The PDK used here is IHP SG13G2 with a modified .lib file: the timing, capacitance and power values were changed, while the .lef, .gds and wire RC files are unchanged. All results below are for the modified .lib, and differ from what the original PDK gives.

===== src/rtl/trinity_status_monitor.sv =====
// Board status/health monitor: windowed per-channel hash counting, constant-lock FSM
// with sticky fault, heartbeat and selectable registered LED display.
module trinity_status_monitor #(
  parameter int unsigned NUM_CH        = 4,
  parameter int unsigned CNT_W         = 32,
  parameter int unsigned WINDOW_CYCLES = 1000,
  parameter int unsigned LOCK_HOLD     = 16,
  parameter int unsigned HB_DIV        = 50
) (
  input  logic              clk,
  input  logic              rst,
  input  logic              const_ok,
  input  logic [NUM_CH-1:0] hash_pulse,
  input  logic [CNT_W-1:0]  rate_thresh,
  input  logic [1:0]        led_mode,
  output logic [3:0]        leds,
  output logic [1:0]        lock_state,
  output logic [CNT_W-1:0]  rate_total,
  output logic              rate_valid,
  output logic [NUM_CH-1:0] ch_alive
);

  localparam int unsigned WIN_W  = $clog2(WINDOW_CYCLES);
  localparam int unsigned HB_W   = $clog2(HB_DIV + 1);
  localparam int unsigned HOLD_W = $clog2(LOCK_HOLD + 1) + 1;
  localparam int unsigned SUM_W  = CNT_W + $clog2(NUM_CH + 1);
  localparam int unsigned PAD_W  = (NUM_CH < 4) ? 4 : NUM_CH;

  typedef enum logic [1:0] {
    UNLOCKED = 2'b00,
    CHECKING = 2'b01,
    LOCKED   = 2'b10,
    FAULT    = 2'b11
  } lock_t;

  lock_t               state, state_next;
  logic [HOLD_W-1:0]   hold, hold_next, hold_inc;
  logic [WIN_W-1:0]    win_cnt;
  logic                win_last;
  logic [HB_W-1:0]     hb_cnt;
  logic                hb;
  logic                rate_met;
  logic [CNT_W-1:0]    ch_cnt  [NUM_CH];
  logic [CNT_W-1:0]    cnt_inc [NUM_CH];
  logic [SUM_W-1:0]    sum_wide;
  logic [CNT_W-1:0]    sum_sat;
  logic [NUM_CH-1:0]   alive_next;
  logic [PAD_W-1:0]    alive_pad;
  logic [3:0]          leds_next;

  assign lock_state = state;
  assign hold_inc   = hold + HOLD_W'(1);
  assign win_last   = (win_cnt == WIN_W'(WINDOW_CYCLES - 1));
  assign alive_pad  = PAD_W'(ch_alive);

  // Lock FSM state register
  always_ff @(posedge clk) begin
    if (rst) begin
      state <= UNLOCKED;
      hold  <= '0;
    end else begin
      state <= state_next;
      hold  <= hold_next;
    end
  end

  // Lock FSM next state; hold counts consecutive const_ok cycles while CHECKING
  always_comb begin
    state_next = state;
    hold_next  = hold;
    case (state)
      UNLOCKED: if (const_ok) begin
        state_next = CHECKING;
        hold_next  = HOLD_W'(1);
      end
      CHECKING: begin
        if (!const_ok) begin
          state_next = UNLOCKED;
          hold_next  = '0;
        end else if (hold_inc >= HOLD_W'(LOCK_HOLD)) begin
          state_next = LOCKED;
        end else begin
          hold_next = hold_inc;
        end
      end
      LOCKED:   if (!const_ok) state_next = FAULT;
      default:  state_next = FAULT;
    endcase
  end

  // LED selection, registered below
  always_comb begin
    leds_next = 4'b0000;
    case (led_mode)
      2'd0:    leds_next = {hb, &ch_alive, rate_met, state == LOCKED};
      2'd1:    leds_next = alive_pad[3:0];
      2'd2:    leds_next = 4'b1111;
      default: leds_next = (state == FAULT) ? {4{hb}} : 4'b0000;
    endcase
  end

  // Channel counts including this cycle's pulses, and their saturating total
  always_comb begin
    sum_wide   = '0;
    alive_next = '0;
    for (int unsigned i = 0; i < NUM_CH; i++) begin
      cnt_inc[i]    = (hash_pulse[i] && !(&ch_cnt[i])) ? ch_cnt[i] + CNT_W'(1) : ch_cnt[i];
      sum_wide      = sum_wide + SUM_W'(cnt_inc[i]);
      alive_next[i] = |cnt_inc[i];
    end
    sum_sat = (|sum_wide[SUM_W-1:CNT_W]) ? '1 : sum_wide[CNT_W-1:0];
  end

  always_ff @(posedge clk) begin
    if (rst) begin
      win_cnt    <= '0;
      hb_cnt     <= '0;
      hb         <= 1'b0;
      rate_total <= '0;
      rate_valid <= 1'b0;
      ch_alive   <= '0;
      rate_met   <= 1'b0;
      leds       <= 4'b0000;
      for (int unsigned i = 0; i < NUM_CH; i++) ch_cnt[i] <= '0;
    end else begin
      leds <= leds_next;
      if (hb_cnt == HB_W'(HB_DIV - 1)) begin
        hb_cnt <= '0;
        hb     <= ~hb;
      end else begin
        hb_cnt <= hb_cnt + HB_W'(1);
      end
      if (win_last) begin
        win_cnt    <= '0;
        rate_total <= sum_sat;
        ch_alive   <= alive_next;
        rate_met   <= (sum_sat >= rate_thresh);
        rate_valid <= 1'b1;
        for (int unsigned i = 0; i < NUM_CH; i++) ch_cnt[i] <= '0;
      end else begin
        win_cnt    <= win_cnt + WIN_W'(1);
        rate_valid <= 1'b0;
        for (int unsigned i = 0; i < NUM_CH; i++) ch_cnt[i] <= cnt_inc[i];
      end
    end
  end

endmodule


===== config.mk =====
export PLATFORM = ihp-sg13g2
export DESIGN_NAME = trinity_status_monitor
export DESIGN_NICKNAME = d
export VERILOG_FILES = /design/src/rtl/trinity_status_monitor.sv
export SDC_FILE = /design/constraint.sdc
export NUM_CORES = 1
export LEC_CHECK = 0
export BUFFER_PORTS_ARGS = -buffer_cell sg13g2_buf_2
export CORE_UTILIZATION = 39
export CTS_CLUSTER_DIAMETER = 30
export DETAILED_ROUTE_END_ITERATION = 7
export GPL_TIMING_DRIVEN = 0
export LIB_FILES = /design/modified/sg13g2_stdcell_typ_1p20V_25C.lib
export PLACE_DENSITY_LB_ADDON = 0.3
export RECOVER_POWER = 50
export SLEW_MARGIN = 20
export SYNTH_ARGS = -nofsm -noshare
export SYNTH_HDL_FRONTEND = slang
export SYNTH_SLANG_ARGS = --single-unit

===== constraint.sdc =====
create_clock -name clk -period 5.5 [get_ports clk]
set_input_delay 0.55 -clock clk [delete_from_list [all_inputs] [get_ports clk]]
set_output_delay 0.55 -clock clk [all_outputs]
set_load 0.02 [all_outputs]

===== ihp-sg13g2_excerpts/config.mk =====
# Some lines of ihp-sg13g2/config.mk
# The design's config.mk overrides what is set with ?=.
export DONT_USE_CELLS += \
sg13g2_lgcp_1 \
sg13g2_sighold \
sg13g2_slgcp_1 \
sg13g2_dfrbp_2
export IO_PLACER_V ?= Metal2
export IO_PLACER_H ?= Metal3
export MIN_ROUTING_LAYER    ?= Metal2
export MAX_ROUTING_LAYER    ?= Metal5

===== ihp-sg13g2_excerpts/tech.lef =====
# Some lines of ihp-sg13g2/lef/sg13g2_tech.lef
LAYER Metal2
  TYPE ROUTING ;
  DIRECTION VERTICAL ;
  PITCH 0.48 ;
  WIDTH 0.20 ;
END Metal2
LAYER Metal3
  TYPE ROUTING ;
  DIRECTION HORIZONTAL ;
  PITCH 0.42 ;
  WIDTH 0.20 ;
END Metal3
LAYER Metal4
  TYPE ROUTING ;
  DIRECTION VERTICAL ;
  PITCH 0.48 ;
  WIDTH 0.20 ;
END Metal4
LAYER Metal5
  TYPE ROUTING ;
  DIRECTION HORIZONTAL ;
  PITCH 0.42 ;
  WIDTH 0.20 ;
END Metal5
# Some lines of ihp-sg13g2/lef/sg13g2_stdcell.lef
SITE CoreSite
  CLASS CORE ;
  SIZE 0.48 BY 3.78 ;
END CoreSite

===== ihp-sg13g2_excerpts/setRC.tcl =====
# Some lines of ihp-sg13g2/setRC.tcl
# kohm/um and pF/um, for estimates until the routed wires are extracted.
set_layer_rc -layer Metal2 -resistance 2.53519E-03 -capacitance 1.69121E-04
set_layer_rc -layer Metal3 -resistance 1.54329E-03 -capacitance 1.82832E-04
set_layer_rc -layer Metal4 -resistance 6.31424E-04 -capacitance 1.66454E-04
set_layer_rc -layer Metal5 -resistance 6.84051E-04 -capacitance 8.57431E-05
set_wire_rc -signal -resistance 2.07259E-03 -capacitance 1.73072E-04
set_wire_rc -clock -resistance 2.48603E-03 -capacitance 1.44812E-04

===== ihp-sg13g2_excerpts/modified/cells.lib =====
/* modified .lib (not the original values) */
/* An excerpt, not the whole library; the values are the modified ones that the flow read. Cells:
   for some kinds of gate, the type with the most instances after synthesis of run 1. Some cells of
   the worst setup path after layout of run 1 are included. Some of that path's arcs have their
   delay table, with only the index points near the path's slews and loads. Where several tables fit
   an arc's edges, the slowest sets its delay; tables that set no delay on this path are left out.
   Further tables are examples, with their first few index points only. Other cells, attributes and
   tables are omitted. */
/* /design/modified/sg13g2_stdcell_typ_1p20V_25C.lib (modified) */
library (sg13g2_stdcell_typ_1p20V_25C) {
  delay_model : table_lookup;
  capacitive_load_unit (1,pf);
  leakage_power_unit : "1pW";
  time_unit : "1ns";
  voltage_unit : "1V";
  input_threshold_pct_fall : 50;
  input_threshold_pct_rise : 50;
  nom_voltage : 1.2;
  output_threshold_pct_fall : 50;
  output_threshold_pct_rise : 50;
  slew_lower_threshold_pct_fall : 20;
  slew_lower_threshold_pct_rise : 20;
  slew_upper_threshold_pct_fall : 80;
  slew_upper_threshold_pct_rise : 80;
  power_lut_template (POWER_7x7ds1) {
    variable_1 : input_transition_time;
    variable_2 : total_output_net_capacitance;
  }
  lu_table_template (TIMING_DELAY_7x7ds1) {
    variable_1 : input_net_transition;
    variable_2 : total_output_net_capacitance;
  }
  power_lut_template (passive_POWER_7x1ds1) {
    variable_1 : input_transition_time;
  }
  cell (sg13g2_a21oi_1) {
    area : 9.072;
    cell_leakage_power : 99.595;
    pin (Y) {
      direction : "output";
      function : "!((A1*A2)+B1)";
      max_capacitance : 0.3;
    }
    pin (A1) {
      direction : "input";
      capacitance : 0.00217002;
    }
    pin (A2) {
      direction : "input";
      capacitance : 0.00219563;
    }
    pin (B1) {
      direction : "input";
      capacitance : 0.00207237;
    }
  }
  cell (sg13g2_a221oi_1) {
    area : 14.5152;
    pin (Y) {
      direction : "output";
      function : "!((A1*A2)+(B1*B2)+C1)";
      max_capacitance : 0.3;
      timing () {
        related_pin : "A2";
        timing_sense : negative_unate;
        timing_type : combinational;
        when : "(A1 * B1 * !B2 * !C1)";
        cell_rise (TIMING_DELAY_7x7ds1) {
          index_1 ("0.0186, 0.0966");
          index_2 ("0.001, 0.0234, 0.039");
          values ( \
            "0.142345, 0.381935, 0.546611", \
            "0.178666, 0.419764, 0.584688" \
          );
        }
      }
    }
    pin (A1) {
      direction : "input";
      capacitance : 0.00213592;
    }
    pin (A2) {
      direction : "input";
      capacitance : 0.00216178;
    }
    pin (B1) {
      direction : "input";
      capacitance : 0.00210566;
    }
    pin (B2) {
      direction : "input";
      capacitance : 0.00217482;
    }
    pin (C1) {
      direction : "input";
      capacitance : 0.00205625;
    }
  }
  cell (sg13g2_and2_1) {
    area : 9.072;
    cell_leakage_power : 88.0704;
    pin (X) {
      direction : "output";
      function : "(A*B)";
      max_capacitance : 0.3;
      timing () {
        related_pin : "A";
        timing_sense : positive_unate;
        timing_type : combinational;
        cell_rise (TIMING_DELAY_7x7ds1) {
          index_1 ("0.0186, 0.0966, 0.174");
          index_2 ("0.001, 0.0234, 0.039");
          values ( \
            "0.052375, 0.106715, 0.14124", \
            "0.0778049, 0.132914, 0.167379", \
            "0.0944927, 0.150254, 0.184898" \
          );
        }
      }
    }
    pin (A) {
      direction : "input";
      capacitance : 0.00177979;
    }
    pin (B) {
      direction : "input";
      capacitance : 0.00177528;
    }
  }
  cell (sg13g2_buf_1) {
    area : 7.2576;
    cell_leakage_power : 48.5395;
    pin (X) {
      direction : "output";
      function : "A";
      max_capacitance : 0.3;
    }
    pin (A) {
      direction : "input";
      capacitance : 0.00192388;
    }
  }
  cell (sg13g2_buf_4) {
    area : 14.5152;
    pin (X) {
      direction : "output";
      function : "A";
      max_capacitance : 1.2;
      timing () {
        related_pin : "A";
        timing_sense : positive_unate;
        timing_type : combinational;
        cell_rise (TIMING_DELAY_7x7ds1) {
          index_1 ("0.0186, 0.0966, 0.174");
          index_2 ("0.001, 0.0936, 0.156");
          values ( \
            "0.058816, 0.121572, 0.15811", \
            "0.0934265, 0.157164, 0.193512", \
            "0.117917, 0.183707, 0.219915" \
          );
        }
      }
    }
    pin (A) {
      direction : "input";
      capacitance : 0.00314683;
    }
  }
  cell (sg13g2_dfrbpq_1) {
    area : 48.9888;
    cell_leakage_power : 321.625;
    pin (Q) {
      direction : "output";
      function : "IQ";
      max_capacitance : 0.3;
      timing () {
        related_pin : "CLK";
        timing_sense : non_unate;
        timing_type : rising_edge;
        cell_rise (TIMING_DELAY_7x7ds1) {
          index_1 ("0.0186, 0.0966");
          index_2 ("0.001, 0.0234");
          values ( \
            "0.17038, 0.241496", \
            "0.211332, 0.283075" \
          );
        }
      }
    }
    pin (CLK) {
      direction : "input";
      capacitance : 0.00235423;
      internal_power () {
        rise_power (passive_POWER_7x1ds1) {
          index_1 ("0.0186, 0.0966");
          values ( \
            "0.0204366, 0.0197219" \
          );
        }
      }
    }
    pin (D) {
      direction : "input";
      capacitance : 0.00120668;
    }
    pin (RESET_B) {
      direction : "input";
      capacitance : 0.00432366;
    }
    ff (IQ,IQN) {
      clear : "RESET_B'";
      clocked_on : "CLK";
      next_state : "D";
    }
  }
  cell (sg13g2_inv_1) {
    area : 5.4432;
    cell_leakage_power : 34.6518;
    pin (Y) {
      direction : "output";
      function : "!(A)";
      max_capacitance : 0.3;
      timing () {
        related_pin : "A";
        timing_sense : negative_unate;
        timing_type : combinational;
        cell_rise (TIMING_DELAY_7x7ds1) {
          index_1 ("0.0186, 0.0966, 0.174");
          index_2 ("0.001, 0.0234, 0.039");
          values ( \
            "0.0160405, 0.0662196, 0.0999469", \
            "0.0310701, 0.0993556, 0.134427", \
            "0.0385783, 0.125603, 0.164765" \
          );
        }
      }
    }
    pin (A) {
      direction : "input";
      capacitance : 0.00275275;
    }
  }
  cell (sg13g2_mux2_1) {
    area : 18.144;
    cell_leakage_power : 192.144;
    pin (X) {
      direction : "output";
      function : "(!S*A0)+(S*A1)";
      max_capacitance : 0.3;
      timing () {
        related_pin : "A0";
        timing_sense : positive_unate;
        timing_type : combinational;
        cell_rise (TIMING_DELAY_7x7ds1) {
          index_1 ("0.0186, 0.0966, 0.174");
          index_2 ("0.001, 0.0234");
          values ( \
            "0.0645429, 0.122237", \
            "0.0935559, 0.151521", \
            "0.113299, 0.171994" \
          );
        }
      }
    }
    pin (A0) {
      direction : "input";
      capacitance : 0.00283616;
    }
    pin (A1) {
      direction : "input";
      capacitance : 0.0029423;
    }
    pin (S) {
      direction : "input";
      capacitance : 0.00515132;
    }
  }
  cell (sg13g2_nand2_1) {
    area : 7.2576;
    cell_leakage_power : 42.2477;
    pin (Y) {
      direction : "output";
      function : "!(A*B)";
      max_capacitance : 0.3;
    }
    pin (A) {
      direction : "input";
      capacitance : 0.00210673;
    }
    pin (B) {
      direction : "input";
      capacitance : 0.00217403;
    }
  }
  cell (sg13g2_nand4_1) {
    area : 10.8864;
    pin (Y) {
      direction : "output";
      function : "!(A*B*C*D)";
      max_capacitance : 0.3;
      timing () {
        related_pin : "C";
        timing_sense : negative_unate;
        timing_type : combinational;
        cell_rise (TIMING_DELAY_7x7ds1) {
          index_1 ("0.0186, 0.0966");
          index_2 ("0.001, 0.0234, 0.039");
          values ( \
            "0.0367583, 0.107661, 0.155596", \
            "0.071159, 0.155751, 0.204658" \
          );
        }
      }
    }
    pin (A) {
      direction : "input";
      capacitance : 0.00209585;
    }
    pin (B) {
      direction : "input";
      capacitance : 0.00219755;
    }
    pin (C) {
      direction : "input";
      capacitance : 0.00221122;
    }
    pin (D) {
      direction : "input";
      capacitance : 0.00218952;
    }
  }
  cell (sg13g2_nor2_1) {
    area : 7.2576;
    cell_leakage_power : 48.9249;
    pin (Y) {
      direction : "output";
      function : "!(A+B)";
      max_capacitance : 0.3;
      internal_power () {
        related_pin : "B";
        rise_power (POWER_7x7ds1) {
          index_1 ("0.0186, 0.0966, 0.174");
          index_2 ("0.001, 0.0234, 0.039");
          values ( \
            "0.00319907, 0.00379743, 0.00380102", \
            "0.00307961, 0.00343467, 0.00348554", \
            "0.00330029, 0.003403, 0.00343026" \
          );
        }
      }
    }
    pin (A) {
      direction : "input";
      capacitance : 0.00270621;
    }
    pin (B) {
      direction : "input";
      capacitance : 0.00259796;
    }
  }
  cell (sg13g2_nor4_1) {
    area : 10.8864;
    pin (Y) {
      direction : "output";
      function : "!(A+B+C+D)";
      max_capacitance : 0.3;
      timing () {
        related_pin : "D";
        timing_sense : negative_unate;
        timing_type : combinational;
        cell_rise (TIMING_DELAY_7x7ds1) {
          index_1 ("0.0186, 0.0966, 0.174");
          index_2 ("0.001, 0.0234, 0.039");
          values ( \
            "0.0470464, 0.224851, 0.345901", \
            "0.0631887, 0.241666, 0.363281", \
            "0.0757264, 0.259553, 0.381065" \
          );
        }
      }
    }
    pin (A) {
      direction : "input";
      capacitance : 0.00265821;
    }
    pin (B) {
      direction : "input";
      capacitance : 0.00267267;
    }
    pin (C) {
      direction : "input";
      capacitance : 0.00264537;
    }
    pin (D) {
      direction : "input";
      capacitance : 0.00252101;
    }
  }
  cell (sg13g2_o21ai_1) {
    area : 9.072;
    cell_leakage_power : 98.7792;
    pin (Y) {
      direction : "output";
      function : "!((A1+A2)*B1)";
      max_capacitance : 0.3;
      timing () {
        related_pin : "A1";
        timing_sense : negative_unate;
        timing_type : combinational;
        cell_fall (TIMING_DELAY_7x7ds1) {
          index_1 ("0.0186, 0.0966");
          index_2 ("0.001, 0.0234");
          values ( \
            "0.0319765, 0.097555", \
            "0.0505164, 0.121823" \
          );
        }
      }
    }
    pin (A1) {
      direction : "input";
      capacitance : 0.00313554;
    }
    pin (A2) {
      direction : "input";
      capacitance : 0.00310676;
    }
    pin (B1) {
      direction : "input";
      capacitance : 0.00298496;
    }
  }
  cell (sg13g2_or3_1) {
    area : 12.7008;
    cell_leakage_power : 73.1538;
    pin (X) {
      direction : "output";
      function : "(A+B+C)";
      max_capacitance : 0.3;
      timing () {
        related_pin : "A";
        timing_sense : positive_unate;
        timing_type : combinational;
        cell_rise (TIMING_DELAY_7x7ds1) {
          index_1 ("0.0186, 0.0966, 0.174");
          index_2 ("0.001, 0.0234");
          values ( \
            "0.0600375, 0.122943", \
            "0.0980611, 0.161334", \
            "0.123912, 0.1882" \
          );
        }
      }
    }
    pin (A) {
      direction : "input";
      capacitance : 0.00267206;
    }
    pin (B) {
      direction : "input";
      capacitance : 0.00260346;
    }
    pin (C) {
      direction : "input";
      capacitance : 0.00247517;
    }
  }
  cell (sg13g2_tiehi) {
    area : 7.2576;
    cell_leakage_power : 23.8071;
    pin (L_HI) {
      direction : "output";
      function : "1";
    }
  }
  cell (sg13g2_xnor2_1) {
    area : 14.5152;
    cell_leakage_power : 126.599;
    pin (Y) {
      direction : "output";
      function : "!(A^B)";
      max_capacitance : 0.3;
      timing () {
        related_pin : "B";
        timing_sense : non_unate;
        timing_type : combinational;
        cell_rise (TIMING_DELAY_7x7ds1) {
          index_1 ("0.0966, 0.174, 0.3294");
          index_2 ("0.001, 0.0234, 0.039");
          values ( \
            "0.0678952, 0.194601, 0.275882", \
            "0.0838684, 0.225447, 0.307601", \
            "0.105487, 0.279448, 0.369185" \
          );
        }
      }
      internal_power () {
        related_pin : "B";
        rise_power (POWER_7x7ds1) {
          index_1 ("0.0186, 0.0966, 0.174");
          index_2 ("0.001, 0.0234");
          values ( \
            "0.0130456, 0.0129914", \
            "0.0124927, 0.0127512", \
            "0.0125018, 0.0127741" \
          );
        }
      }
    }
    pin (A) {
      direction : "input";
      capacitance : 0.0047223;
    }
    pin (B) {
      direction : "input";
      capacitance : 0.00427418;
    }
  }
}

(results with the modified .lib)
* Use of the excerpt's cells after synthesis of run 1
** Instances and area
- nor2_1 :: number 297, area of all instances 2155.5 sq um
- buf_1 :: number 229, area of all instances 1662.0 sq um
- dfrbpq_1 :: number 195, area of all instances 9552.8 sq um
- xnor2_1 :: number 184, area of all instances 2670.8 sq um
- nand2_1 :: number 172, area of all instances 1248.3 sq um
- a21oi_1 :: number 146, area of all instances 1324.5 sq um
- o21ai_1 :: number 137, area of all instances 1242.9 sq um
- and2_1 :: number 92, area of all instances 834.6 sq um
- nand4_1 :: number 89, area of all instances 968.9 sq um
- inv_1 :: number 64, area of all instances 348.4 sq um
- nor4_1 :: number 38, area of all instances 413.7 sq um
- or3_1 :: number 34, area of all instances 431.8 sq um
- buf_4 :: number 29, area of all instances 420.9 sq um
- a221oi_1 :: number 28, area of all instances 406.4 sq um
- mux2_1 :: number 13, area of all instances 235.9 sq um
- tiehi :: number 1, area of all instances 7.3 sq um
- other types (20) :: number 655, area of all instances 7417.7 sq um
- all cells :: number 2403, area of all instances 31342.4 sq um

* Worst setup path after layout of run 1, arc by arc
Extracted parasitics: loads include the wires, and delays are computed at the effective capacitance, not at the whole load.
** Start of the path
- Kind :: input port to flip-flop
- Input arrival :: 0.5500 ns
** Arcs
- buf_2 :: pins A to X, edges rise to rise, input wire delay 0.0001 ns, input slew 0.0002 ns, load 0.0181 pF, arc delay 0.0606 ns, arrival at the output 0.6107 ns
- buf_1 :: pins A to X, edges rise to rise, input wire delay 0.0002 ns, input slew 0.0383 ns, load 0.0405 pF, arc delay 0.1422 ns, arrival at the output 0.7531 ns
- nand2_1 :: pins B to Y, edges rise to fall, input wire delay 0.0002 ns, input slew 0.1412 ns, load 0.0176 pF, arc delay 0.1686 ns, arrival at the output 0.9219 ns
- nor4_1 :: pins D to Y, edges fall to rise, input wire delay 0.0002 ns, input slew 0.1342 ns, load 0.0081 pF, arc delay 0.1270 ns, arrival at the output 1.0490 ns
- buf_4 :: pins A to X, edges rise to rise, input wire delay 0.0001 ns, input slew 0.1314 ns, load 0.0155 pF, arc delay 0.1145 ns, arrival at the output 1.1637 ns
- buf_1 :: pins A to X, edges rise to rise, input wire delay 0.0002 ns, input slew 0.0308 ns, load 0.0318 pF, arc delay 0.1192 ns, arrival at the output 1.2830 ns
- nand4_1 :: pins D to Y, edges rise to fall, input wire delay 0.0008 ns, input slew 0.1122 ns, load 0.0028 pF, arc delay 0.1398 ns, arrival at the output 1.4237 ns
- nand2b_1 :: pins A_N to Y, edges fall to fall, input wire delay 0.0000 ns, input slew 0.0833 ns, load 0.0058 pF, arc delay 0.1208 ns, arrival at the output 1.5445 ns
- xor2_1 :: pins B to X, edges fall to rise, input wire delay 0.0001 ns, input slew 0.0603 ns, load 0.0394 pF, arc delay 0.2633 ns, arrival at the output 1.8078 ns
- xnor2_1 :: pins A to Y, edges rise to rise, input wire delay 0.0014 ns, input slew 0.3094 ns, load 0.0119 pF, arc delay 0.1815 ns, arrival at the output 1.9907 ns
- xnor2_1 :: pins B to Y, edges rise to rise, input wire delay 0.0000 ns, input slew 0.1422 ns, load 0.0193 pF, arc delay 0.1878 ns, arrival at the output 2.1785 ns
- a221oi_1 :: pins A1 to Y, edges rise to fall, input wire delay 0.0001 ns, input slew 0.1746 ns, load 0.0066 pF, arc delay 0.1705 ns, arrival at the output 2.3492 ns
- (+7 left out)
- o21ai_1 :: pins A1 to Y, edges rise to fall, input wire delay 0.0004 ns, input slew 0.0534 ns, load 0.0081 pF, arc delay 0.0618 ns, arrival at the output 3.4030 ns
- buf_8 :: pins A to X, edges fall to fall, input wire delay 0.0001 ns, input slew 0.0482 ns, load 0.0093 pF, arc delay 0.0664 ns, arrival at the output 3.4695 ns
- buf_1 :: pins A to X, edges fall to fall, input wire delay 0.0001 ns, input slew 0.0167 ns, load 0.0337 pF, arc delay 0.1077 ns, arrival at the output 3.5773 ns
- a221oi_1 :: pins A2 to Y, edges fall to rise, input wire delay 0.0006 ns, input slew 0.0911 ns, load 0.0043 pF, arc delay 0.2116 ns, arrival at the output 3.7895 ns
- buf_4 :: pins A to X, edges rise to rise, input wire delay 0.0000 ns, input slew 0.1471 ns, load 0.0244 pF, arc delay 0.1258 ns, arrival at the output 3.9153 ns
- a221oi_1 :: pins B1 to Y, edges rise to fall, input wire delay 0.0003 ns, input slew 0.0374 ns, load 0.0059 pF, arc delay 0.0895 ns, arrival at the output 4.0051 ns
- a221oi_1 :: pins C1 to Y, edges fall to rise, input wire delay 0.0001 ns, input slew 0.1014 ns, load 0.0093 pF, arc delay 0.1851 ns, arrival at the output 4.1903 ns
- a221oi_1 :: pins A2 to Y, edges rise to fall, input wire delay 0.0002 ns, input slew 0.2141 ns, load 0.0040 pF, arc delay 0.1646 ns, arrival at the output 4.3550 ns
- a21o_1 :: pins B1 to X, edges fall to fall, input wire delay 0.0000 ns, input slew 0.1124 ns, load 0.0102 pF, arc delay 0.1850 ns, arrival at the output 4.5401 ns
- nand4_1 :: pins C to Y, edges fall to rise, input wire delay 0.0002 ns, input slew 0.0579 ns, load 0.0039 pF, arc delay 0.0643 ns, arrival at the output 4.6046 ns
- o21ai_1 :: pins B1 to Y, edges rise to fall, input wire delay 0.0000 ns, input slew 0.0559 ns, load 0.0038 pF, arc delay 0.0368 ns, arrival at the output 4.6414 ns
- a221oi_1 :: pins B2 to Y, edges fall to rise, input wire delay 0.0000 ns, input slew 0.0307 ns, load 0.0022 pF, arc delay 0.1469 ns, arrival at the output 4.7884 ns
** At the end point
- Arrival :: 4.7884 ns
- Required time :: 5.5734 ns
- Setup slack :: 0.7850 ns

(results with the modified .lib)
==> impl_results.md, run 1 <==
* Status: complete, but fails checks
* Violated checks: max-fanout violations
* Crit Path Class: primary input to flop
* Hold crit path type: flop to flop
* Pwr Density at 166 nW/µm²
* Worst-case clock buffer depth at 3
* Die span in x at 318 µm
* CTS tree: built
* Clock sink count at 195
* RSZ-0062 raised after global routing: no
* Synth cell types at 36
* HP Start: hold[5]
* Die Y at 318 µm
* Final WL at 74.9 mm
* # Max-Cap Violations at 0
* Share of cells above drive strength 1 at 7.84%
* Final count of negative-setup-slack endpoints at 0
* Num CTS Buffers at 49
* Sink of the worst hold path: hold[5]
* Worst skew pair latency at 0.23 ns
* Worst r2r src: ch_cnt[2][21]
* GRT overflow at 0
* Max-fanout violation count at 1
* Worst reg2reg setup slack at 0.88 ns
* Placed wire-length estimate at 62.9 mm
* Crit Path Max Fanout at 8
* Area of the multi-input gates at 18300 µm²
* Pins over their slew limit at 0
* CP max stage delay at 0.26 ns
* Io pins at 84
* Worst Hold Depth at 1
* Final Total Pwr at 5950 µW
* Well Taps at 0
* CP max stage cell: xor2_1
* Initial Utilization at 39.6%
* Worst r2r dst: rate_met
* Leak pwr at 1.27 µW
* Post-synthesis cell count at 2403
* Post-Syn Area at 31300 µm²
* Final ANT Viol Nets at 0
* Sequential-to-total area share from yosys stat at 30.5%
* Vias in the first global route at 16346
* Tcrit/Tclk final at 85.7%
* Worst clock skew at 0.00947 ns
* Inst Count DP at 2715
* Setup crit start kind: primary input
* GR Util All Layers at 9.55%
* Fmax at 212 MHz
* Mean Syn Cell Area at 13.0 µm²
* CTS Hold Buffers Added at 0
* Post-route insts no fill at 2767
* Synth Register Bits at 195
* Clk slew on worst S/H paths at 0.02 ns
* Post-route setup TNS at 0 ns
* Largest net degree at the start of global routing at 17
* Input/output buffers at 71
* Cts repair resizes at 0
* Via density at 6.11
* Reg2Reg Depth at 36
* Area delta synth->final at 14.5%
* Via count at 16919
* Die footprint at 101000 µm²
* Worst Path Arrival at 4.79 ns
* Setup crit end kind: flop
* Standard-cell row count at 74
* FILL cells at 4859
* Worst vdd ir at 5670 µV
* Post-route DRC at 0
* CTS H-tree depth at 5
* Core region area at 79200 µm²
* CP dominant cell by count: a221oi_1
* CP required at 5.57 ns
* TritonRoute pass-1 iters at 7
* Final GP Congestion at 0.560
* Final Net Count at 2807
* Setup Buffers After CTS at 0
* Yosys synthesis warning count at 1
* First-pass GRT wire length at 112 mm
* Final Hold Vio Count at 0
* Ant. Diodes at 0
* Initial drt markers at 1005
* Sequential cell area at 9550 µm²
* Slew @ Worst Pin at 0.384 ns
* Min Tclk post-route at 4.71 ns
* Worst slew margin at 84.7%
* Initial antenna violation count at 0
* Root Buffer: buf_16
* Post-DR wirelength/cell at 27.1 µm
placed cells by master, fill, tap and decap left out, drive strengths merged, types with 35 or more instances in the layout:
cell type / synthesis / final
a21o: 42 / 42
a21oi: 152 / 152
a22oi: 37 / 37
and2: 92 / 92
and3: 35 / 35
and4: 36 / 36
buf: 357 / 527
dfrbpq: 195 / 195
inv: 64 / 64
nand2: 174 / 174
nand3: 111 / 111
nand4: 89 / 89
nor2: 298 / 298
nor3: 71 / 71
nor4: 41 / 41
o21ai: 137 / 137
tiehi: 1 / 195
xnor2: 184 / 184
xor2: 98 / 98
registers in the layout, indices dropped and copies added (netlist names):
name and flops:
leds 4, lock_state 2, hb_cnt 6, win_cnt 10
rate_valid 1, hold 6, hb 1, ch_alive 4
rate_total 32, ch_cnt 128, rate_met 1
critical path, delay by kind of cell:
family          cells  cell delay, ns
compound gates     13            1.82
buf+inv             9            0.97
simple gates        6            0.82
xor+xnor            3            0.63
cell families (layout without fill, tap and decap cells):
kind of cell / Yosys count / after routing / synth area share (%)
XOR/XNOR: 282 / 282 / 13.1
multiplexers: 13 / 13 / 0.753
other: 1 / 195 / 0.0232
buffers and inverters: 421 / 591 / 11.2
AND/OR/NAND/NOR: 1095 / 1095 / 31.8
flip-flops: 195 / 195 / 30.5
AO/OA/AOI/OAI: 396 / 396 / 12.7
power breakdown:
| part | internal [µW] | switching [µW] |
|---|---|---|
| Clock | 1690 | 480 |
| Combinational | 81.9 | 109 |
| Sequential | 3590 | 1.90 |
how the worst max path moves through the flow:
stage,startpoint,to,slack [ns],cells after the start
global placement,hash_pulse[2],rate_met,1.04,27
global route,hash_pulse[2],rate_met,0.48,31
floorplan,hash_pulse[3],rate_met,1.70,31
detailed placement,hash_pulse[2],rate_met,0.57,31
finish,hash_pulse[2],rate_met,0.79,31
CTS,hash_pulse[2],rate_met,0.85,31
metrics by stage:
| step | hold slack (ns) | cell area [µm²] | worst slack, ns | utilization (%) |
|---|---|---|---|---|
| 2_1_floorplan | 0.261 | 32800 | 1.70 | - |
| 3_3_place_gp | 0.270 | 33400 | 1.04 | 42.2 |
| 3_5_place_dp | 0.272 | 33700 | 0.571 | 42.6 |
| 4_1_cts | 0.279 | 36000 | 0.853 | 45.4 |
| 5_1_grt | 0.289 | 35900 | 0.481 | 45.3 |
| 6_report | 0.278 | 35900 | 0.785 | 45.3 |
cell type report:
type                            instances  share of cell area, %
Timing Repair Buffer                  118                   2.52
Clock buffer                           52                   6.27
Multi-Input combinational cell       1786                   50.9
Sequential cell                       195                   26.6
Inverter                               64                  0.971
Buffer                                357                   8.73
Tie cell                              195                   3.94
cells in the mapped netlist (all sizes together):
library cell    n  area, µm²
and4           36        523
xnor2         184       2670
nand3b         15        191
a21o           42        533
tiehi           1       7.26
nor2b          23        209
a22oi          37        401
dfrbpq        195       9550
or4            15        218
o21ai         137       1240
a21oi         152       1410
and3           35        445
nand2b         32        290
a221oi         28        406
nor3           71        659
inv            64        348
nand2         174       1270
nor4           41        479
and2           92        835
nand3         111       1010
or2            29        263
or3            34        432
xor2           98       1420
mux2           13        236
nor2          298       2170
buf           357       3160
nand4          89        969
metal layers:
layer	track usage (%)	routed length [µm]	part of all wire (%)	up-vias
Metal5	0	105	0.14	-
Metal4	1.13	5570	7.4	14
Metal3	15.0	32700	44	636
Metal2	23.0	36600	49	7563
Metal1	-	-	-	8706
(Power assumes the default switching activity.)
==> run 2, diff against run 1 <==
GPL_TIMING_DRIVEN = not set   (was 0)
clock period = 4.3 ns   (was 5.5 ns; I/O delays follow)
(results with the modified .lib)
==> run 2 against run 1 <==
Sequential share of layout area increased by 1.8 points. Die area stayed put. Total power up 28%. Sequential power grew 28%. The flow still finishes with violations (max-fanout violations).
==> impl_results.md, run 2 (synthesis results as in run 1) <==
* Status: complete, but fails checks
* Violated checks: max-fanout violations
* Core region area at 79200 µm²
* Pins over their slew limit at 0
* Final WL at 70.9 mm
* Most frequent cells in the layout: nor2_1 (294), dfrbpq_1 (195), tiehi (195), xnor2_1 (184), buf_1 (184)
* Fmax at 250 MHz
* Worst Path Arrival at 4.07 ns
* GR Util All Layers at 9.01%
* Crit Path Class: flop to flop
* Initial Utilization at 39.6%
* Placed wire-length estimate at 59.3 mm
* Max reg flops at 128
* Final count of negative-setup-slack endpoints at 0
* Worst clock skew at 0.00816 ns
* Setup crit start kind: flop
* Num CTS Buffers at 49
* Final WS setup at 0.303 ns
* Clk slew on worst S/H paths at 0.02 ns
* Worst r2r dst: rate_met
* TritonRoute pass-1 iters at 5
* Final ANT Viol Nets at 0
* Leak pwr at 1.31 µW
* Die footprint at 101000 µm²
* Die span in x at 318 µm
* Worst slew margin at 83.5%
* Worst path bufs/invs at 3
* CP max stage cell: a21oi_1
* Final GP Congestion at 0.542
* Final Hold Vio Count at 0
* Post-layout util at 42.5%
* HP Start: hold[4]
* Placement Setup Slack at 0.150 ns
* Vias in the first global route at 15435
* Ant. Diodes at 0
* CP required at 4.37 ns
* Standard-cell row count at 74
* Initial drt markers at 1182
* CTS H-tree depth at 5
* Hold crit path type: flop to flop
* CP max stage delay at 0.27 ns
* Most common cell after layout, fill and taps aside: nor2_1
* Regs by FF count: ch_cnt (128), rate_total (32), win_cnt (10)
* Via density at 6.38
* Post-route insts no fill at 2526
* Worst r2r src: ch_cnt[3][12]
* Largest Register: ch_cnt
* CTS tree: built
* Worst vdd ir at 15400 µV
* Initial antenna violation count at 0
* First-pass GRT wire length at 107 mm
* Min Tclk post-route at 4.00 ns
* Worst Hold Depth at 1
* Worst skew pair latency at 0.23 ns
* Via count at 16107
* Inst Count DP at 2450
* Pwr Density at 226 nW/µm²
* Root Buffer: buf_16
* Area delta synth->final at 7.42%
* # Max-Cap Violations at 0
* Worst-case clock buffer depth at 3
* Clock sink count at 195
* Max-fanout violation count at 1
* Sink of the worst hold path: hold[4]
* GRT overflow at 0
* Die Y at 318 µm
* Tcrit/Tclk final at 92.9%
* Input/output buffers at 83
* Setup crit end kind: flop
* Slew @ Worst Pin at 0.415 ns
* Post-route DRC at 0
* Share of cells above drive strength 1 at 4.91%
* Reg2Reg Depth at 25
* Final Net Count at 2566
* Worst reg2reg setup slack at 0.30 ns
* Well Taps at 0
* Largest net degree at the start of global routing at 17
* Io pins at 84
* CP delay by family, top: simple AND/OR/NAND/NOR gates
* Post-DR wirelength/cell at 28.1 µm
* Crit Path Max Fanout at 7
## run 2: metal layers
metal / part of all wire, % / wire (µm) / up-vias / global-route usage, %
Metal1: - / - / 8217 / -
Metal2: 47 / 33300 / 7350 / 20.9
Metal3: 47 / 33500 / 530 / 15.2
Metal4: 5.6 / 4000 / 10 / 0.520
Metal5: 0.11 / 75 / - / 0
## run 2: final cells by class
type	count	area, µm²
multi-input combinational	1786	18300
clock buffer	52	2250
inverter	64	348
tie	195	1420
timing repair buffer	234	1790
sequential	195	9550
fill	4974	45500
## run 2: report_power, final
part | internal (µW) | total (µW) | switching [µW]
Clock | 2170 | 2790 | 625
Combinational | 97.6 | 223 | 126
Sequential | 4590 | 4590 | 8.13
Total | 6850 | 7610 | 759
## run 2: what timing repair did
item | CTS | global route
setup endpoints to repair | 0 | 1
setup buffers | 0 | 24
hold buffers | 0 | 0
resized for setup | 0 | 7
## run 2: worst reg2reg max path, stage by stage, from the launching register on
cell      delay (ns)
dfrbpq_1        0.26
and4_1          0.17
and3_1          0.19
buf_1           0.14
nand3_1         0.18
buf_1           0.16
nand3_1         0.11
nand4_1         0.12
a21oi_1         0.27
or2_1           0.12
a21o_1          0.16
nand3_1         0.16
nand4_1         0.10
a21oi_1         0.05
or4_1           0.20
a221oi_1        0.15
buf_1           0.13
o21ai_1         0.07
a221oi_1        0.20
mux2_1          0.18
xnor2_1         0.09
or4_1           0.19
a21o_1          0.14
nor4_1          0.10
o21ai_1         0.05
a221oi_1        0.14
## run 2: how the worst max path moves through the flow
stage / cells past startpoint / endpoint / from / slack (ns)
2_1_floorplan: 31 / rate_met / hash_pulse[3] / 0.62
3_3_place_gp: 23 / rate_met / hash_pulse[3] / 0.22
3_5_place_dp: 22 / rate_met / hash_pulse[3] / 0.15
4_1_cts: 23 / rate_met / ch_cnt[1][28] / 0.23
5_1_grt: 26 / rate_met / ch_cnt[2][3] / -0.004
6_report: 25 / rate_met / ch_cnt[3][12] / 0.30
## run 2: metrics by stage
step           hold slack, ns   TNS, ns  cell area (µm²)  power [µW]
2_1_floorplan           0.261         0            32800        4780
3_3_place_gp            0.273         0            31300        4830
3_5_place_dp            0.276         0            31300        4840
4_1_cts                 0.280         0            33500        7620
5_1_grt                 0.291  -0.00383            33700        7740
6_report                0.277         0            33700        7610
==> run 3, diff against run 2 <==
CAP_MARGIN = 15   (was not set)
REMOVE_ABC_BUFFERS = 1   (was not set)
(results with the modified .lib)
==> run 3 against run 2 <==
The run still ends with max-fanout violations unresolved. Final cell count rose by 1.3%. Routed wire length barely moved. Clock-buffer cell count stayed put. Design area increased by 0.77%. Sequential cell count stayed put. Setup slack worse by 0.070 ns. Sequential share of layout area down 0.22 points. Worst hold slack barely moved. Non-clock buffer count up 32. Critical endpoint unchanged.
==> impl_results.md, run 3 (synthesis results as in run 1) <==
* Pins over their slew limit at 0
* CTS tree: built
* Status: complete, but fails checks
* Tcrit/Tclk final at 94.6%
* Root Buffer: buf_16
* Num CTS Buffers at 49
* Placed wire-length estimate at 58.9 mm
* Final ANT Viol Nets at 0
* Final count of negative-setup-slack endpoints at 0
* CP dominant cell by count: a221oi_1
* Ant. Diodes at 0
* Hold WS at 0.277 ns
* Largest net degree at the start of global routing at 17
* Final Net Count at 2598
* Crit Path Max Fanout at 7
* Largest Register: ch_cnt
* Regs by FF count: ch_cnt (128), rate_total (32), win_cnt (10)
* # Max-Cap Violations at 0
* TritonRoute pass-1 iters at 5
* CTS Hold Buffers Added at 0
* Die Y at 318 µm
* Setup crit end kind: flop
* GRT overflow at 0
* Input/output buffers at 83
* CP max stage delay at 0.29 ns
* CTS H-tree depth at 5
* Reg2Reg Depth at 28
* Vias in the first global route at 15561
* Max-fanout violation count at 1
* Leak pwr at 1.30 µW
* Most frequent cells in the layout: nor2_1 (297), buf_1 (205), dfrbpq_1 (195), tiehi (195), xnor2_1 (184)
* Clk slew on worst S/H paths at 0.02 ns
* Worst vdd ir at 6780 µV
* Worst slew margin at 83.6%
* CP required at 4.37 ns
* Post-route DRC at 0
* Share of cells above drive strength 1 at 5.32%
* Die footprint at 101000 µm²
* CP max stage cell: dfrbpq_1
* GR Util All Layers at 8.96%
* Io pins at 84
* Worst-case clock buffer depth at 3
* Max reg flops at 128
* Worst Path Arrival at 4.14 ns
* Violated checks: max-fanout violations
* Clock sink count at 195
* Via density at 6.40
* Slew @ Worst Pin at 0.410 ns
* Worst skew pair latency at 0.23 ns
* Via count at 16367
* Initial Utilization at 39.6%
* Most common cell after layout, fill and taps aside: nor2_1
* Setup crit start kind: flop
* Final Hold Vio Count at 0
* Well Taps at 0
* Post-layout util at 42.8%
* Core region area at 79200 µm²
* Initial drt markers at 1253
* Post-DR wirelength/cell at 27.7 µm
* Area delta synth->final at 8.24%
* Standard-cell row count at 74
* Die span in x at 318 µm
* Final GP Congestion at 0.542
* Crit Path Class: flop to flop
* Initial antenna violation count at 0
* Worst clock skew at 0.00575 ns
* Fmax at 246 MHz
* Min Tclk post-route at 4.07 ns
* Worst Hold Depth at 1
* Pwr Density at 224 nW/µm²
* Final WL at 70.9 mm
* Hold crit path type: flop to flop
* First-pass GRT wire length at 106 mm
[run 3: changes by cell type in the layout (fill, tap and decap cells not counted), moves of 3 or more]
cell,change
buf_1,+21
buf_2,+11
nor2_1,+3
nor2_2,-3
[run 3: area by class of cell]
cell class	instances	area (µm²)
Tie cell	195	1420
Timing Repair Buffer	266	2040
Multi-Input combinational cell	1786	18300
Inverter	64	348
Fill cell	4948	45300
Clock buffer	52	2250
Sequential cell	195	9550
[run 3: final timing paths]
| path | startpoint | end | slack, ns |
|---|---|---|---|
| max | ch_cnt[2][9] | rate_met | 0.23 |
| min | hold[4] | hold[4] | 0.28 |
| max reg2reg | ch_cnt[2][9] | rate_met | 0.23 |
| min reg2reg | hold[4] | hold[4] | 0.28 |
[run 3: worst max-delay path: cells and delay by family (launching register included)]
| family | cells | cell delay, ns |
|---|---|---|
| xor+xnor | 4 | 0.49 |
| buf+inv | 6 | 0.56 |
| simple gates | 7 | 0.96 |
| flops | 1 | 0.29 |
| mux | 1 | 0.19 |
| compound gates | 10 | 1.43 |
[run 3: per-stage QoR]
stage          cells  instance area [µm²]  power (µW)  setup WS, ns  TNS (ns)
5_1_grt         2558                33900        7710       -0.0144   -0.0144
3_3_place_gp    2459                31300        4830         0.115         0
6_report        2558                33900        7590         0.233         0
3_5_place_dp    2459                31300        4830        0.0639         0
4_1_cts         2511                33600        7600        0.0512         0
2_1_floorplan   2240                29600        4750         0.343         0
[run 3: timing repair]
item	CTS	global route
setup buffers	0	47
endpoints found under the hold margin	0	0
setup endpoints to repair	0	1
resized for setup	0	9
[run 3: routing by layer]
layer	wire length, µm	track usage [%]	up-vias
Metal2	34300	21.2	7489
Metal1	-	-	8290
Metal5	71	0	-
Metal3	32300	14.7	567
Metal4	4120	0.549	21
[run 3: where the power goes]
part           total (µW)  switching, µW  internal, µW
Combinational         215            120          95.0
Sequential           4590           8.03          4590
Clock                2780            616          2170
Total                7590            743          6850
